The PDK used here is IHP SG13G2 with a modified .lib file: the timing, capacitance and power values were changed, while the .lef, .gds and wire RC files are unchanged. All results below are for the modified .lib, and differ from what the original PDK gives.

`config.mk`:
```
export PLATFORM = ihp-sg13g2
export DESIGN_NAME = l1_read_arbiter_flat
export DESIGN_NICKNAME = d
export VERILOG_FILES = /design/src/rtl/l1_read_arbiter_if.sv /design/src/rtl/l1_read_arbiter.sv /design/src/flat_wrapper.sv
export SDC_FILE = /design/constraint.sdc
export NUM_CORES = 1
export LEC_CHECK = 0
export BUFFER_PORTS_ARGS = -buffer_cell sg13g2_buf_2
export CORE_ASPECT_RATIO = 0.7
export CORE_UTILIZATION = 40
export DETAILED_ROUTE_END_ITERATION = 8
export GPL_TIMING_DRIVEN = 0
export LIB_FILES = /design/modified/sg13g2_stdcell_typ_1p20V_25C.lib
export PLACE_DENSITY_LB_ADDON = 0.12
export RECOVER_POWER = 50
export SYNTH_ARGS = -nofsm -noshare
export SYNTH_HDL_FRONTEND = slang
export SYNTH_SLANG_ARGS = --single-unit
```
`constraint.sdc`:
```
create_clock -name clk -period 2.84 [get_ports clk]
set_clock_uncertainty 0.05 [all_clocks]
set_input_delay 0.142 -clock clk [delete_from_list [all_inputs] [get_ports clk]]
set_output_delay 0.142 -clock clk [all_outputs]
set_load 0.02 [all_outputs]
```
`src/rtl/l1_read_arbiter_if.sv`:
```
// Bundle of the requester-side and memory-side signals of the L1 read arbiter.
//
// Handshake: a requester raises req_request[p] with req_addr[p]/req_rlen[p]
// and holds all three until req_ack[p] pulses; the burst is accepted in that
// cycle. Downstream, mem_request/mem_addr/mem_rlen are presented and the burst
// is accepted in any cycle where mem_request && mem_ack. Data beats carry no
// back-pressure: every cycle with mem_rvalid high is one beat, steered to
// the owner of the oldest accepted burst through req_rvalid/req_rdata.
interface l1_read_arbiter_if #(
  parameter int NUM_PORTS = 2
);
  logic [NUM_PORTS-1:0]       req_request;
  logic [NUM_PORTS-1:0][29:0] req_addr;
  logic [NUM_PORTS-1:0][4:0]  req_rlen;
  logic [NUM_PORTS-1:0]       req_ack;
  logic [NUM_PORTS-1:0]       req_rvalid;
  logic [31:0]                req_rdata;
  logic                       mem_request;
  logic [29:0]                mem_addr;
  logic [4:0]                 mem_rlen;
  logic                       mem_ack;
  logic                       mem_rvalid;
  logic [31:0]                mem_rdata;

  // Arbiter view.
  modport slave (
    input  req_request, req_addr, req_rlen, mem_ack, mem_rvalid, mem_rdata,
    output req_ack, req_rvalid, req_rdata, mem_request, mem_addr, mem_rlen
  );

  // Environment view: requesters plus memory bridge.
  modport master (
    output req_request, req_addr, req_rlen, mem_ack, mem_rvalid, mem_rdata,
    input  req_ack, req_rvalid, req_rdata, mem_request, mem_addr, mem_rlen
  );
endinterface

```
`src/rtl/l1_read_arbiter.sv`:
```
// Round-robin burst arbiter sharing one read-only L1 memory port. The issue
// side picks a requester and holds it stable until memory accepts; the
// return side uses a FIFO of accepted-burst owners to steer data beats.
module l1_read_arbiter #(
  parameter int NUM_PORTS       = 2,
  parameter int MAX_OUTSTANDING = 2,
  localparam int PW = (NUM_PORTS > 1) ? $clog2(NUM_PORTS) : 1,
  localparam int AW = (MAX_OUTSTANDING > 1) ? $clog2(MAX_OUTSTANDING) : 1,
  localparam int CW = $clog2(MAX_OUTSTANDING + 1)
) (
  input  logic                 clk,
  input  logic                 rst,
  l1_read_arbiter_if.slave     bus,
  output logic                 dbg_state,
  output logic [PW-1:0]        dbg_rr_ptr,
  output logic [CW-1:0]        dbg_count
);

  typedef enum logic {ARB = 1'b0, LOCKED = 1'b1} state_t;

  typedef struct packed {
    logic [PW-1:0] port;
    logic [4:0]    rlen;
  } owner_t;

  state_t        state;
  logic [PW-1:0] sel;
  logic [PW-1:0] rr_ptr;
  logic [PW-1:0] cand;
  logic [PW-1:0] grant;
  logic          mem_req;
  logic          accept;

  owner_t        fifo [MAX_OUTSTANDING];
  owner_t        head;
  logic [AW-1:0] wr_ptr;
  logic [AW-1:0] rd_ptr;
  logic [CW-1:0] count;
  logic          fifo_empty;
  logic          owner_full;
  logic          beat;
  logic          last_beat;
  logic [4:0]    beat_cnt;

  function automatic logic [AW-1:0] ptr_inc(input logic [AW-1:0] p);
    return (p == AW'(MAX_OUTSTANDING - 1)) ? '0 : p + AW'(1);
  endfunction

  assign fifo_empty = (count == '0);
  assign owner_full = (count == CW'(MAX_OUTSTANDING));
  assign head       = fifo[rd_ptr];

  // Candidate: first requesting port at or after rr_ptr, wrapping; port 0 when idle.
  always_comb begin
    int            idx;
    logic          found;
    logic [PW-1:0] pidx;
    idx   = 0;
    found = 1'b0;
    pidx  = '0;
    cand  = '0;
    for (int i = 0; i < NUM_PORTS; i++) begin
      idx = int'(rr_ptr) + i;
      if (idx >= NUM_PORTS) idx = idx - NUM_PORTS;
      pidx = PW'(idx);
      if (!found && bus.req_request[pidx]) begin
        found = 1'b1;
        cand  = pidx;
      end
    end
  end

  // Issue mux: LOCKED pins the presented port so the address cannot switch under memory.
  always_comb begin
    grant   = (state == LOCKED) ? sel : cand;
    mem_req = (state == LOCKED) ? 1'b1 : ((|bus.req_request) && !owner_full);
    accept  = mem_req && bus.mem_ack;
    bus.mem_request = mem_req;
    bus.mem_addr    = bus.req_addr[grant];
    bus.mem_rlen    = bus.req_rlen[grant];
    bus.req_ack     = '0;
    for (int p = 0; p < NUM_PORTS; p++) begin
      if (accept && (grant == PW'(p))) bus.req_ack[p] = 1'b1;
    end
  end

  // Return steering: a beat belongs to the head burst; nothing routes while the FIFO is empty.
  always_comb begin
    beat      = bus.mem_rvalid && !fifo_empty;
    last_beat = beat && (beat_cnt == head.rlen);
    bus.req_rdata  = bus.mem_rdata;
    bus.req_rvalid = '0;
    for (int p = 0; p < NUM_PORTS; p++) begin
      if (beat && (head.port == PW'(p))) bus.req_rvalid[p] = 1'b1;
    end
  end

  // Issue FSM: latch the presented port when memory stalls, rotate priority on accept.
  always_ff @(posedge clk) begin
    if (!rst) begin
      state  <= ARB;
      sel    <= '0;
      rr_ptr <= '0;
    end else begin
      case (state)
        ARB: begin
          if (mem_req && !bus.mem_ack) begin
            sel   <= cand;
            state <= LOCKED;
          end
        end
        LOCKED: begin
          if (bus.mem_ack) state <= ARB;
        end
        default: state <= ARB;
      endcase
      if (accept) begin
        rr_ptr <= (grant == PW'(NUM_PORTS - 1)) ? '0 : grant + PW'(1);
      end
    end
  end

  // Owner FIFO: push on accept, pop on the last beat of the head burst.
  always_ff @(posedge clk) begin
    if (!rst) begin
      wr_ptr <= '0;
      rd_ptr <= '0;
      count  <= '0;
      for (int i = 0; i < MAX_OUTSTANDING; i++) fifo[i] <= '0;
    end else begin
      if (accept) begin
        fifo[wr_ptr] <= '{port: grant, rlen: bus.mem_rlen};
        wr_ptr       <= ptr_inc(wr_ptr);
      end
      if (last_beat) rd_ptr <= ptr_inc(rd_ptr);
      case ({accept, last_beat})
        2'b10:   count <= count + CW'(1);
        2'b01:   count <= count - CW'(1);
        default: count <= count;
      endcase
    end
  end

  // Beat counter for the head burst; 5-bit wrap lets rlen 31 mean 32 beats.
  always_ff @(posedge clk) begin
    if (!rst) begin
      beat_cnt <= '0;
    end else if (last_beat) begin
      beat_cnt <= '0;
    end else if (beat) begin
      beat_cnt <= beat_cnt + 5'd1;
    end
  end

  assign dbg_state  = state;
  assign dbg_rr_ptr = rr_ptr;
  assign dbg_count  = count;

  // Protocol errors from the surrounding system; flagged, not recovered.
  a_rvalid_empty: assert property (@(posedge clk) disable iff (!rst)
    bus.mem_rvalid |-> !fifo_empty);
  a_ack_no_req: assert property (@(posedge clk) disable iff (!rst)
    bus.mem_ack |-> mem_req);
  for (genvar gp = 0; gp < NUM_PORTS; gp++) begin : g_req_hold
    a_req_hold: assert property (@(posedge clk) disable iff (!rst)
      (bus.req_request[gp] && !bus.req_ack[gp]) |=> bus.req_request[gp]);
  end

endmodule

```
`src/flat_wrapper.sv`:
```
// flat-port wrapper written by rule: the top's interface ports become plain ports
module l1_read_arbiter_flat 
#(
  parameter int NUM_PORTS       = 2,
  parameter int MAX_OUTSTANDING = 2,
  localparam int PW = (NUM_PORTS > 1) ? $clog2(NUM_PORTS) : 1,
  localparam int AW = (MAX_OUTSTANDING > 1) ? $clog2(MAX_OUTSTANDING) : 1,
  localparam int CW = $clog2(MAX_OUTSTANDING + 1)
)
  (clk, rst, dbg_state, dbg_rr_ptr, dbg_count, bus_req_request, bus_req_addr, bus_req_rlen, bus_mem_ack, bus_mem_rvalid, bus_mem_rdata, bus_req_ack, bus_req_rvalid, bus_req_rdata, bus_mem_request, bus_mem_addr, bus_mem_rlen);
  l1_read_arbiter_if #(.NUM_PORTS(NUM_PORTS)) bus_i ();
  input  logic clk;
  input  logic rst;
  output logic dbg_state;
  output logic [PW-1:0] dbg_rr_ptr;
  output logic [CW-1:0] dbg_count;
  input wire logic [$bits(bus_i.req_request)-1:0] bus_req_request;
  input wire logic [$bits(bus_i.req_addr)-1:0] bus_req_addr;
  input wire logic [$bits(bus_i.req_rlen)-1:0] bus_req_rlen;
  input wire logic [$bits(bus_i.mem_ack)-1:0] bus_mem_ack;
  input wire logic [$bits(bus_i.mem_rvalid)-1:0] bus_mem_rvalid;
  input wire logic [$bits(bus_i.mem_rdata)-1:0] bus_mem_rdata;
  output wire logic [$bits(bus_i.req_ack)-1:0] bus_req_ack;
  output wire logic [$bits(bus_i.req_rvalid)-1:0] bus_req_rvalid;
  output wire logic [$bits(bus_i.req_rdata)-1:0] bus_req_rdata;
  output wire logic [$bits(bus_i.mem_request)-1:0] bus_mem_request;
  output wire logic [$bits(bus_i.mem_addr)-1:0] bus_mem_addr;
  output wire logic [$bits(bus_i.mem_rlen)-1:0] bus_mem_rlen;
  assign bus_i.req_request = bus_req_request;
  assign bus_i.req_addr = bus_req_addr;
  assign bus_i.req_rlen = bus_req_rlen;
  assign bus_i.mem_ack = bus_mem_ack;
  assign bus_i.mem_rvalid = bus_mem_rvalid;
  assign bus_i.mem_rdata = bus_mem_rdata;
  assign bus_req_ack = bus_i.req_ack;
  assign bus_req_rvalid = bus_i.req_rvalid;
  assign bus_req_rdata = bus_i.req_rdata;
  assign bus_mem_request = bus_i.mem_request;
  assign bus_mem_addr = bus_i.mem_addr;
  assign bus_mem_rlen = bus_i.mem_rlen;
  l1_read_arbiter #(.NUM_PORTS(NUM_PORTS), .MAX_OUTSTANDING(MAX_OUTSTANDING)) u_core (.clk(clk), .rst(rst), .bus(bus_i), .dbg_state(dbg_state), .dbg_rr_ptr(dbg_rr_ptr), .dbg_count(dbg_count));
endmodule
```
`ihp-sg13g2_excerpts/config.mk`:
```
# From ihp-sg13g2/config.mk (excerpt)
# A value set with ?= is a default, which the design's own settings replace.
export DONT_USE_CELLS += \
sg13g2_lgcp_1 \
sg13g2_sighold \
sg13g2_slgcp_1 \
sg13g2_dfrbp_2
export IO_PLACER_V ?= Metal2
export IO_PLACER_H ?= Metal3
export CORE_MARGIN ?= 17.5
export PLACE_DENSITY ?= 0.65
export MIN_ROUTING_LAYER    ?= Metal2
export MAX_ROUTING_LAYER    ?= Metal5
```
`ihp-sg13g2_excerpts/tech.lef`:
```
# From ihp-sg13g2/lef/sg13g2_tech.lef (excerpt)
LAYER Metal1
  TYPE ROUTING ;
  DIRECTION HORIZONTAL ;
  PITCH 0.42 ;
  WIDTH 0.16 ;
END Metal1
LAYER Metal2
  TYPE ROUTING ;
  DIRECTION VERTICAL ;
  PITCH 0.48 ;
  WIDTH 0.20 ;
END Metal2
LAYER Metal3
  TYPE ROUTING ;
  DIRECTION HORIZONTAL ;
  PITCH 0.42 ;
  WIDTH 0.20 ;
END Metal3
LAYER Metal4
  TYPE ROUTING ;
  DIRECTION VERTICAL ;
  PITCH 0.48 ;
  WIDTH 0.20 ;
END Metal4
LAYER Metal5
  TYPE ROUTING ;
  DIRECTION HORIZONTAL ;
  PITCH 0.42 ;
  WIDTH 0.20 ;
END Metal5
# From ihp-sg13g2/lef/sg13g2_stdcell.lef (excerpt)
SITE CoreSite
  CLASS CORE ;
  SIZE 0.48 BY 3.78 ;
END CoreSite
```
`ihp-sg13g2_excerpts/setRC.tcl`:
```
# From ihp-sg13g2/setRC.tcl (excerpt)
# kohm/um and pF/um, for estimates until the routed wires are extracted.
set_layer_rc -layer Metal2 -resistance 2.53519E-03 -capacitance 1.69121E-04
set_layer_rc -layer Metal3 -resistance 1.54329E-03 -capacitance 1.82832E-04
set_layer_rc -layer Metal4 -resistance 6.31424E-04 -capacitance 1.66454E-04
set_layer_rc -layer Metal5 -resistance 6.84051E-04 -capacitance 8.57431E-05
set_wire_rc -signal -resistance 2.07259E-03 -capacitance 1.73072E-04
set_wire_rc -clock -resistance 2.48603E-03 -capacitance 1.44812E-04
```
`ihp-sg13g2_excerpts/modified/cells.lib`:
```
/* modified .lib: these are not the original PDK's values */
/* An excerpt, not the whole library; the values are the modified ones that the flow read. It holds,
   for a selection of cell families, the type with the most total area after synthesis of the first
   run. It also covers part of the worst setup path after synthesis of the first run. Some of that
   path's arcs have their delay table, with only the index points near the path's slews and loads.
   Of an arc's conditions, only those that set its delay on the path are kept. Further tables are
   examples, with their first few index points only. Everything else is left out. */
/* /design/modified/sg13g2_stdcell_typ_1p20V_25C.lib (modified) */
library (sg13g2_stdcell_typ_1p20V_25C) {
  delay_model : table_lookup;
  capacitive_load_unit (1,pf);
  leakage_power_unit : "1pW";
  time_unit : "1ns";
  voltage_unit : "1V";
  nom_voltage : 1.2;
  power_lut_template (POWER_7x7ds1) {
    variable_1 : input_transition_time;
    variable_2 : total_output_net_capacitance;
  }
  lu_table_template (TIMING_DELAY_7x7ds1) {
    variable_1 : input_net_transition;
    variable_2 : total_output_net_capacitance;
  }
  power_lut_template (passive_POWER_7x1ds1) {
    variable_1 : input_transition_time;
  }
  cell (sg13g2_a21o_1) {
    area : 12.7008;
    cell_leakage_power : 129.803;
    pin (X) {
      direction : "output";
      function : "((A1*A2)+B1)";
      timing () {
        related_pin : "B1";
        timing_sense : positive_unate;
        timing_type : combinational;
        when : "(A1 * !A2)";
        cell_rise (TIMING_DELAY_7x7ds1) {
          index_1 ("0.0966, 0.174, 0.3294, 0.6408");
          index_2 ("0.001, 0.0234");
          values ( \
            "0.0599945, 0.10681", \
            "0.074658, 0.123084", \
            "0.0951186, 0.146825", \
            "0.123112, 0.181605" \
          );
        }
      }
    }
    pin (A1) {
      direction : "input";
      capacitance : 0.00222842;
    }
    pin (A2) {
      direction : "input";
      capacitance : 0.00230202;
    }
    pin (B1) {
      direction : "input";
      capacitance : 0.00215794;
    }
  }
  cell (sg13g2_and2_1) {
    area : 9.072;
    cell_leakage_power : 116.969;
    pin (X) {
      direction : "output";
      function : "(A*B)";
      timing () {
        related_pin : "B";
        timing_sense : positive_unate;
        timing_type : combinational;
        cell_rise (TIMING_DELAY_7x7ds1) {
          index_1 ("0.0186, 0.0966, 0.174");
          index_2 ("0.001, 0.0234, 0.039");
          values ( \
            "0.0574002, 0.113163, 0.148471", \
            "0.0824434, 0.138845, 0.174199", \
            "0.0995166, 0.156889, 0.192288" \
          );
        }
      }
    }
    pin (A) {
      direction : "input";
      capacitance : 0.00249171;
    }
    pin (B) {
      direction : "input";
      capacitance : 0.0024854;
    }
  }
  cell (sg13g2_buf_1) {
    area : 7.2576;
    cell_leakage_power : 47.4363;
    pin (X) {
      direction : "output";
      function : "A";
      timing () {
        related_pin : "A";
        timing_sense : positive_unate;
        timing_type : combinational;
        cell_rise (TIMING_DELAY_7x7ds1) {
          index_1 ("0.0186, 0.0966, 0.174");
          index_2 ("0.001, 0.0234, 0.039");
          values ( \
            "0.055665, 0.129153, 0.177958", \
            "0.0929312, 0.167135, 0.21602", \
            "0.116243, 0.191272, 0.240064" \
          );
        }
      }
      internal_power () {
        related_pin : "A";
        rise_power (POWER_7x7ds1) {
          index_1 ("0.0186, 0.0966");
          index_2 ("0.001, 0.0234, 0.039");
          values ( \
            "0.00565728, 0.00606318, 0.00605275", \
            "0.00538862, 0.00572132, 0.00579735" \
          );
        }
      }
    }
    pin (A) {
      direction : "input";
      capacitance : 0.00178808;
    }
  }
  cell (sg13g2_dfrbpq_1) {
    area : 48.9888;
    cell_leakage_power : 260.363;
    pin (Q) {
      direction : "output";
      function : "IQ";
      timing () {
        related_pin : "CLK";
        timing_sense : non_unate;
        timing_type : rising_edge;
        cell_rise (TIMING_DELAY_7x7ds1) {
          index_1 ("0.0186, 0.0966");
          index_2 ("0.0234, 0.039");
          values ( \
            "0.17946, 0.214546", \
            "0.210359, 0.245539" \
          );
        }
      }
    }
    pin (CLK) {
      direction : "input";
      capacitance : 0.00243732;
      internal_power () {
        rise_power (passive_POWER_7x1ds1) {
          index_1 ("0.0186, 0.0966");
          values ( \
            "0.0100526, 0.00970106" \
          );
        }
      }
    }
    pin (D) {
      direction : "input";
      capacitance : 0.00124927;
    }
    pin (RESET_B) {
      direction : "input";
      capacitance : 0.00447626;
    }
    ff (IQ,IQN) {
      clear : "RESET_B'";
      clocked_on : "CLK";
      next_state : "D";
    }
  }
  cell (sg13g2_inv_1) {
    area : 5.4432;
    cell_leakage_power : 49.1425;
    pin (Y) {
      direction : "output";
      function : "!(A)";
      timing () {
        related_pin : "A";
        timing_sense : negative_unate;
        timing_type : combinational;
        cell_rise (TIMING_DELAY_7x7ds1) {
          index_1 ("0.0186, 0.0966, 0.174");
          index_2 ("0.001, 0.0234, 0.039");
          values ( \
            "0.0226212, 0.0933866, 0.140951", \
            "0.0438167, 0.140117, 0.189576", \
            "0.0544052, 0.177133, 0.232361" \
          );
        }
      }
    }
    pin (A) {
      direction : "input";
      capacitance : 0.00189252;
    }
  }
  cell (sg13g2_mux2_1) {
    area : 18.144;
    cell_leakage_power : 130.56;
    pin (X) {
      direction : "output";
      function : "(!S*A0)+(S*A1)";
      timing () {
        related_pin : "A0";
        timing_sense : positive_unate;
        timing_type : combinational;
        cell_rise (TIMING_DELAY_7x7ds1) {
          index_1 ("0.0186, 0.0966, 0.174");
          index_2 ("0.001, 0.0234");
          values ( \
            "0.0855388, 0.162", \
            "0.12399, 0.200812", \
            "0.150155, 0.227944" \
          );
        }
      }
      internal_power () {
        related_pin : "S";
        rise_power (POWER_7x7ds1) {
          index_1 ("0.0186, 0.0966, 0.174");
          index_2 ("0.001, 0.0234");
          values ( \
            "0.0084414, 0.00879535", \
            "0.00835645, 0.00869246", \
            "0.00832743, 0.0085976" \
          );
        }
      }
    }
    pin (A0) {
      direction : "input";
      capacitance : 0.00197419;
    }
    pin (A1) {
      direction : "input";
      capacitance : 0.00204807;
    }
    pin (S) {
      direction : "input";
      capacitance : 0.00358572;
    }
  }
  cell (sg13g2_nand2_1) {
    area : 7.2576;
    cell_leakage_power : 51.1847;
    pin (Y) {
      direction : "output";
      function : "!(A*B)";
      timing () {
        related_pin : "B";
        timing_sense : negative_unate;
        timing_type : combinational;
        cell_fall (TIMING_DELAY_7x7ds1) {
          index_1 ("0.0966, 0.174, 0.3294");
          index_2 ("0.001, 0.0234");
          values ( \
            "0.042383, 0.117193", \
            "0.0525196, 0.139415", \
            "0.0655565, 0.175786" \
          );
        }
      }
    }
    pin (A) {
      direction : "input";
      capacitance : 0.00196243;
    }
    pin (B) {
      direction : "input";
      capacitance : 0.00202512;
    }
  }
  cell (sg13g2_nor2_1) {
    area : 7.2576;
    cell_leakage_power : 38.1448;
    pin (Y) {
      direction : "output";
      function : "!(A+B)";
    }
    pin (A) {
      direction : "input";
      capacitance : 0.00297987;
    }
    pin (B) {
      direction : "input";
      capacitance : 0.00286068;
    }
  }
  cell (sg13g2_nor2b_1) {
    area : 9.072;
    pin (Y) {
      direction : "output";
      function : "!(A+!B_N)";
      timing () {
        related_pin : "A";
        timing_sense : negative_unate;
        timing_type : combinational;
        cell_fall (TIMING_DELAY_7x7ds1) {
          index_1 ("0.0186, 0.0966, 0.174");
          index_2 ("0.001, 0.0234");
          values ( \
            "0.0223022, 0.0751867", \
            "0.0439408, 0.122184", \
            "0.0555709, 0.157233" \
          );
        }
      }
    }
    pin (A) {
      direction : "input";
      capacitance : 0.00286501;
    }
    pin (B_N) {
      direction : "input";
      capacitance : 0.00222061;
    }
  }
  cell (sg13g2_o21ai_1) {
    area : 9.072;
    cell_leakage_power : 112.71;
    pin (Y) {
      direction : "output";
      function : "!((A1+A2)*B1)";
      timing () {
        related_pin : "A2";
        timing_sense : negative_unate;
        timing_type : combinational;
        cell_rise (TIMING_DELAY_7x7ds1) {
          index_1 ("0.0186, 0.0966");
          index_2 ("0.0234, 0.039");
          values ( \
            "0.220691, 0.330211", \
            "0.257032, 0.36691" \
          );
        }
      }
    }
    pin (A1) {
      direction : "input";
      capacitance : 0.00269724;
    }
    pin (A2) {
      direction : "input";
      capacitance : 0.00267248;
    }
    pin (B1) {
      direction : "input";
      capacitance : 0.0025677;
    }
  }
  cell (sg13g2_or3_1) {
    area : 12.7008;
    cell_leakage_power : 93.8807;
    pin (X) {
      direction : "output";
      function : "(A+B+C)";
      timing () {
        related_pin : "A";
        timing_sense : positive_unate;
        timing_type : combinational;
        cell_rise (TIMING_DELAY_7x7ds1) {
          index_1 ("0.0186, 0.0966");
          index_2 ("0.001, 0.0234");
          values ( \
            "0.0438984, 0.089894", \
            "0.0717006, 0.117964" \
          );
        }
      }
    }
    pin (A) {
      direction : "input";
      capacitance : 0.00212727;
    }
    pin (B) {
      direction : "input";
      capacitance : 0.00207266;
    }
    pin (C) {
      direction : "input";
      capacitance : 0.00197053;
    }
  }
  cell (sg13g2_tiehi) {
    area : 7.2576;
    cell_leakage_power : 31.3557;
    pin (L_HI) {
      direction : "output";
      function : "1";
    }
  }
  cell (sg13g2_xnor2_1) {
    area : 14.5152;
    cell_leakage_power : 175.29;
    pin (Y) {
      direction : "output";
      function : "!(A^B)";
      timing () {
        related_pin : "A";
        timing_sense : non_unate;
        timing_type : combinational;
        cell_rise (TIMING_DELAY_7x7ds1) {
          index_1 ("0.0186, 0.0966");
          index_2 ("0.001, 0.0234");
          values ( \
            "0.0598357, 0.205057", \
            "0.0901316, 0.240441" \
          );
        }
      }
    }
    pin (A) {
      direction : "input";
      capacitance : 0.00455365;
    }
    pin (B) {
      direction : "input";
      capacitance : 0.00412153;
    }
  }
}
```
# results with the modified .lib
**The excerpt's cells in the synthesized netlist of the first run**

Cells by type:

| cell type | count | area (um2) |
|---|---|---|
| dfrbpq_1 | 25 | 1224.7 |
| mux2_1 | 44 | 798.3 |
| buf_1 | 34 | 246.8 |
| xnor2_1 | 10 | 145.2 |
| and2_1 | 14 | 127.0 |
| nand2_1 | 11 | 79.8 |
| nor2_1 | 11 | 79.8 |
| o21ai_1 | 7 | 63.5 |
| inv_1 | 6 | 32.7 |
| nor2b_1 | 3 | 27.2 |
| a21o_1 | 1 | 12.7 |
| or3_1 | 1 | 12.7 |
| tiehi | 1 | 7.3 |
| other types (13) | 34 | 413.7 |
| total | 202 | 3271.4 |

**Slew, load and delay along the worst setup path after synthesis of the first run**

No wires, ideal clock.

- Path type: reg2reg
- Clock arrival at the launching flip-flop: 0.0000 ns

Arc by arc:

| cell type | timing arc | edges | input slew (ns) | fanout | load (pF) | arc delay (ns) | arrival at the output (ns) |
|---|---|---|---|---|---|---|---|
| dfrbpq_1 | CLK to Q | rise to rise | 0.0000 | 7 | 0.0382 | 0.2054 | 0.2054 |
| nor2b_1 | A to Y | rise to fall | 0.1316 | 1 | 0.0025 | 0.0552 | 0.2606 |
| o21ai_1 | A2 to Y | fall to rise | 0.0370 | 4 | 0.0269 | 0.2538 | 0.5145 |
| nand2_1 | B to Y | rise to fall | 0.3010 | 5 | 0.0160 | 0.1344 | 0.6488 |
| nor2_1 | B to Y | fall to rise | 0.0960 | 2 | 0.0222 | 0.1991 | 0.8480 |
| a21o_1 | B1 to X | rise to rise | 0.2047 | 1 | 0.0025 | 0.0821 | 0.9300 |
| and2_1 | B to X | rise to rise | 0.0223 | 1 | 0.0012 | 0.0592 | 0.9892 |

- Arrival time: 0.9892 ns
- Required time: 2.6966 ns
- Slack: 1.7074 ns

# results with the modified .lib
==> key figures, run 1 <==
Status
  • Status: complete, no violations

Logic synthesis
  • Synth Area per Inst: 16.19 um^2
  • Post-Synthesis Cells: 202
  • Most common cell in the netlist: mux2_1
  • Mapped Area: 3271 um^2
  • Ys flop type: dfrbpq_1
  • Sequential-to-total area share from yosys stat: 0.3744
  • Unique masters post-synth: 26
  • Post-synthesis register bit count: 25
  • Synth area leaders: dfrbpq_1, mux2_1, buf_1
  • YS warnings: 1
  • Cell taking the most area after synthesis: dfrbpq_1
  • Top cell type's share of synthesized area: 0.3744
  • Synth top cells by count: mux2_1, buf_1, dfrbpq_1

Floorplanning
  • Die ar.: 15,830 um^2
  • Die Ht: 110.7 um
  • # IOs: 184
  • Initial Utilization: 0.4236
  • Core Region: 7722 um^2
  • Die width: 143.1 um
  • Site Rows: 19
  • Tap cells: 0

Setup path
  • Critical Path RT: 2.65 ns
  • Critical path type: flip-flop to output pin
  • Startpoint types: flip-flop
  • FF-to-FF path depth: 7
  • Worst EP arrival: 1.65 ns
  • Crit-path max FO: 8
  • CP endpoint kind: output pin

Routing
  • Total Routed Length: 10,070 um
  • Routed WL per cell: 25.69 um
  • Post-DRT Antenna Nets: 0
  • Router iterations before antenna repair: 4
  • Vias: 1,764
  • DRT iter0 DRCs: 72
  • Residual DRC: 0
  • Via-to-Cell Ratio: 4.500

Global route
  • Initial antenna violation count: 0
  • Aggregate global-route resource usage: 0.08440
  • First-pass GRT wire length: 14,730 um
  • Vias in the first global route: 2,040
  • Overflow after GRT: 0
  • Largest net degree at the start of global routing: 9

Power and ir drop
  • Leakage power: 107.1 nW
  • Peak supply drop: 5.376 mV
  • Final Power: 0.9774 mW
  • PwrDens: 200.1 nW/um^2

CTS
  • CTS root buffer: buf_4
  • TritonCTS Buffers: 5
  • Post-CTS Setup Bufs: 0
  • Hold buffer count at CTS: 0
  • Clk buf depth: 2
  • Clk slew on worst S/H paths: 0.05 ns
  • H-tree levels: 2
  • CTS tree: built
  • Clk sink count: 25
  • Worst skew pair latency: 0.21 ns
  • Resized Gates After CTS: 0

Min path
  • Cell count of the worst hold path: 3
  • HP Class: input pin to flip-flop

STA
  • Final worst-path cycle share: 0.6499
  • Worst setup margin: 0.9943 ns
  • Setup_tns: 0 ns
  • Max Clk Rate: 541.8 MHz
  • Worst Max-Slew Pin Slew: 0.2385 ns
  • Slew Limit Fails: 0
  • Max-fanout violation count: 0
  • Final hold vios: 0
  • # setup viols final: 0
  • RSZ-0062 raised after global routing: no
  • Final min period: 1.846 ns
  • Rel. slew slack: 0.9049

Layout
  • Layout Nets: 499
  • Diodes inserted: 0
  • Share of cells above drive strength 1: 0.3291
  • Area added between synthesis and finish: 49.31%

Placed design
  • Pre-CTS setup slack: 1.093 ns
  • Port bufs: 151
  • Final Wtd Congestion: 0.6511
  • HPWL after DPL: 9046 um

Job
  • Max-cap viol count: 0
==> worst max-delay path, stage by stage (launching register included) <==
cell      delay (ns)
dfrbpq_1        0.16
o21ai_1         0.08
o21ai_1         0.15
buf_4           0.16
buf_1           0.19
buf_2           0.16
buf_1           0.20
mux2_1          0.22
buf_2           0.12
==> power breakdown <==
group	internal, mW	total [mW]	switching, mW
combinational	0.169	0.316	0.147
clock	0.102	0.171	0.0696
sequential	0.476	0.490	0.0147
==> cell families (layout without fill, tap and decap cells) <==
logic type	count (synthesis)	after routing	synth area share
buffers and inverters	47	213	0.1126
AOI/OAI and AO/OA	9	9	0.02607
and+or+nand+nor	58	58	0.1542
xor gates and xnor gates	14	14	0.06212
other	1	25	0.002219
DFF	25	25	0.3744
muxes	48	48	0.2684
==> worst paths after layout <==
check	startpoint	end	slack, ns
max	u_core.dbg_rr_ptr$_SDFFE_PN0P_	bus_mem_addr[2]	0.99
min	bus_mem_ack	u_core.dbg_state$_SDFF_PN0_	0.08
max reg2reg	u_core.dbg_rr_ptr$_SDFFE_PN0P_	u_core.fifo[1][0]$_SDFFCE_PN0P_	1.52
min reg2reg	u_core.fifo[0][2]$_SDFFCE_PN0P_	u_core.fifo[0][2]$_SDFFCE_PN0P_	0.17
==> cell type report <==
type                    instances  area, um^2
tie cells                      25       181.4
repair buffers                158        1350
clock buffers                   8       116.1
flip-flops and latches         25        1225
plain buffers                  41       312.1
inverters                       6       32.66
multi-input cells             129        1667
fillers                       443        2838
==> per-stage QoR <==
| stage | instances | hold WS (ns) | util | instance area, um^2 |
|---|---|---|---|---|
| floorplan | 226 | 0.1484 | - | 3446 |
| global placement | 377 | 0.1562 | 0.6236 | 4815 |
| detailed placement | 384 | 0.1576 | 0.6302 | 4866 |
| CTS | 392 | 0.06831 | 0.6452 | 4982 |
| global route | 392 | 0.06642 | 0.6325 | 4884 |
| finish | 392 | 0.07539 | 0.6325 | 4884 |
==> per-layer routing <==
| metal | vias to the layer above | wire, um | track usage |
|---|---|---|---|
| Metal1 | 1013 | - | - |
| Metal2 | 741 | 5300 | 0.1943 |
| Metal3 | 10 | 4678 | 0.1476 |
| Metal4 | 0 | 94 | 0 |
| Metal5 | - | 0 | 0 |
==> state kept, by name (all words and copies together), names as in the netlist, named ones only <==
register / cells
u_core.dbg_state: 1
u_core.dbg_count: 2
u_core.sel: 1
u_core.fifo: 12
u_core.beat_cnt: 5
u_core.wr_ptr: 1
u_core.rd_ptr: 1
u_core.dbg_rr_ptr: 1
==> cell usage in the layout, fill, tap and decap left out, types with 7 or more instances in the layout <==
cell | synthesis | final
and2_1 | 14 | 14
nand3_1 | 7 | 7
xnor2_1 | 10 | 10
buf_4 | 2 | 9
tiehi | 1 | 25
o21ai_1 | 7 | 7
nor2_1 | 11 | 11
buf_2 | 4 | 116
dfrbpq_1 | 25 | 25
nand2_1 | 11 | 12
mux2_1 | 44 | 44
buf_1 | 34 | 82
No activity file was read; power rests on OpenSTA's default activity.
==> inputs of run 2 (changes only) <==
==> constraint.sdc (replaced) <==
create_clock -name clk -period 1.8 [get_ports clk]
set_clock_uncertainty 0.05 [all_clocks]
set_input_delay 0.09 -clock clk [delete_from_list [all_inputs] [get_ports clk]]
set_output_delay 0.09 -clock clk [all_outputs]
set_load 0.02 [all_outputs]
# results with the modified .lib
==> key figures, run 2 (synthesis results as in run 1) <==
Layout
  • Top reg by flops: u_core.fifo
  • Max reg flops: 12 (unchanged)
  • Share of cells above drive strength 1: 0.3418 (+0.01276)
  • Utilization after layout: 0.6339 (+0.001410)
  • Diodes inserted: 0 (unchanged)
  • Commonest non-fill, non-tap cells in the layout: buf_2, buf_1, mux2_1
  • Layout Nets: 499 (unchanged)
  • Area added between synthesis and finish: 49.64%
  • Most common cell after layout, fill and taps aside: buf_2

Routing
  • Via-to-Cell Ratio: 4.528 (+0.62%)
  • DRT iter0 DRCs: 69 (-4.2%)
  • Routed WL per cell: 25.68 um (about the same)
  • Vias: 1,775 (+0.62%)
  • Total Routed Length: 10,070 um (about the same)
  • Router iterations before antenna repair: 4 (unchanged)
  • Residual DRC: 0 (unchanged)
  • Post-DRT Antenna Nets: 0 (unchanged)

Job
  • Max-cap viol count: 0 (unchanged)

STA
  • Worst Max-Slew Pin Slew: 0.2385 ns (-0.00001907 ns)
  • Setup_tns: 0 ns (unchanged)
  • Final min period: 1.639 ns
  • # setup viols final: 0 (unchanged)
  • Final worst-path cycle share: 0.9107
  • Max-fanout violation count: 0 (unchanged)
  • Hold slack: 0.02330 ns (-0.05209 ns)
  • RSZ-0062 raised after global routing: no
  • Final hold vios: 0 (unchanged)
  • Slew Limit Fails: 0 (unchanged)
  • Rel. slew slack: 0.9049 (about the same)
  • Max Clk Rate: 610.0 MHz
  • Worst setup margin: 0.1608 ns (-0.8335 ns)

Floorplanning
  • Tap cells: 0 (unchanged)
  • Core Region: 7722 um^2 (unchanged)
  • Die width: 143.1 um (unchanged)
  • # IOs: 184 (unchanged)
  • Die ar.: 15,830 um^2 (unchanged)
  • Die Ht: 110.7 um (unchanged)
  • Initial Utilization: 0.4236 (unchanged)
  • Site Rows: 19 (unchanged)

Setup path
  • CP endpoint kind: output pin
  • Critical Path RT: 1.66 ns (-0.99 ns)
  • Crit-path max FO: 8 (unchanged)
  • Critical path type: flip-flop to output pin
  • Startpoint types: flip-flop
  • Worst EP arrival: 1.50 ns (-0.15 ns)

Global route
  • GR Layer Usage Metal3: 0.1476 (unchanged)
  • Initial antenna violation count: 0 (unchanged)
  • Largest net degree at the start of global routing: 9 (unchanged)
  • Vias in the first global route: 2,040 (unchanged)
  • First-pass GRT wire length: 14,730 um (unchanged)
  • Metal4 GRT Util: 0 (unchanged)
  • Most Used Layer, Global Route: Metal2
  • Aggregate global-route resource usage: 0.08440 (unchanged)
  • Overflow after GRT: 0 (unchanged)
  • Grt Metal2 use: 0.1943 (unchanged)

Placed design
  • Final Wtd Congestion: 0.6511 (unchanged)
  • Port bufs: 151 (unchanged)
  • Pre-CTS setup slack: 0.1572 ns (-0.9360 ns)
  • HPWL after DPL: 9046 um (unchanged)

Status
  • Status: complete, no violations

Min path
  • HP Class: input pin to flip-flop

CTS
  • Hold buffer count at CTS: 0 (unchanged)
  • CTS root buffer: buf_4
  • Worst skew pair latency: 0.21 ns (about the same)
  • Post-CTS Setup Bufs: 0 (unchanged)
  • Clk buf depth: 2 (unchanged)
  • Clk sink count: 25 (unchanged)
  • H-tree levels: 2 (unchanged)
  • Clk slew on worst S/H paths: 0.05 ns (about the same)
  • CTS tree: built
  • TritonCTS Buffers: 5 (unchanged)

Power and ir drop
  • Leakage power: 107.3 nW (+0.16%)
  • Peak supply drop: 8.481 mV (+58%)
  • PwrDens: 315.6 nW/um^2 (+58%)
run 2: changes by cell type in the layout (fill, tap and decap cells not counted):
cell     before  now
nand2_2       0    1
nand2_1      12   11
buf_2       116  120
buf_1        82   78
run 2: area by class of cell:
class | instances | area, um^2
Fill cell | 439 | 2827
Multi-Input combinational cell | 129 | 1671
Timing Repair Buffer | 158 | 1357
Sequential cell | 25 | 1225
Buffer | 41 | 312.1
Tie cell | 25 | 181.4
Clock buffer | 8 | 116.1
Inverter | 6 | 32.66
run 2: where the power goes:
| group | total (mW) | switching [mW] | internal, mW |
|---|---|---|---|
| logic | 0.501 | 0.232 | 0.269 |
| clock network | 0.270 | 0.110 | 0.160 |
| registers | 0.774 | 0.0234 | 0.750 |
| total | 1.54 | 0.366 | 1.18 |
run 2: per-stage QoR:
stage	total power [mW]	area, um^2	instances
6_report	1.545	4895	392
3_3_place_gp	1.298	4815	377
4_1_cts	1.583	4984	392
2_1_floorplan	1.114	3446	226
3_5_place_dp	1.311	4866	384
5_1_grt	1.630	4895	392
run 2: what timing repair did:
item / 4_1_cts / 5_1_grt
endpoints found under the hold margin: 0 / 0
gates cloned: 0 / 0
endpoints found under the setup margin: 24 / 24
gates resized for setup: 1 / 3
run 2: layer usage:
| metal | up-vias | routed length, um |
|---|---|---|
| Metal1 | 1012 | - |
| Metal5 | - | 0 |
| Metal4 | 0 | 110 |
| Metal2 | 750 | 5259 |
| Metal3 | 13 | 4697 |
run 2: worst max-delay path, stage by stage, from the launching register on:
cell	delay, ns
dfrbpq_1	0.16
o21ai_1	0.08
o21ai_1	0.15
buf_4	0.16
buf_2	0.14
buf_2	0.13
buf_2	0.15
mux2_1	0.20
buf_2	0.12
run 2: worst paths after layout:
kind                                         from                               to  slack [ns]  cells after the start
hold / removal                        bus_mem_ack      u_core.dbg_state$_SDFF_PN0_        0.02                      3
setup / recovery   u_core.dbg_rr_ptr$_SDFFE_PN0P_                  bus_mem_addr[2]        0.16                      8
hold reg to reg   u_core.fifo[0][2]$_SDFFCE_PN0P_  u_core.fifo[0][2]$_SDFFCE_PN0P_        0.17                      2
setup reg to reg                        flip-flop                        flip-flop        0.52                      8
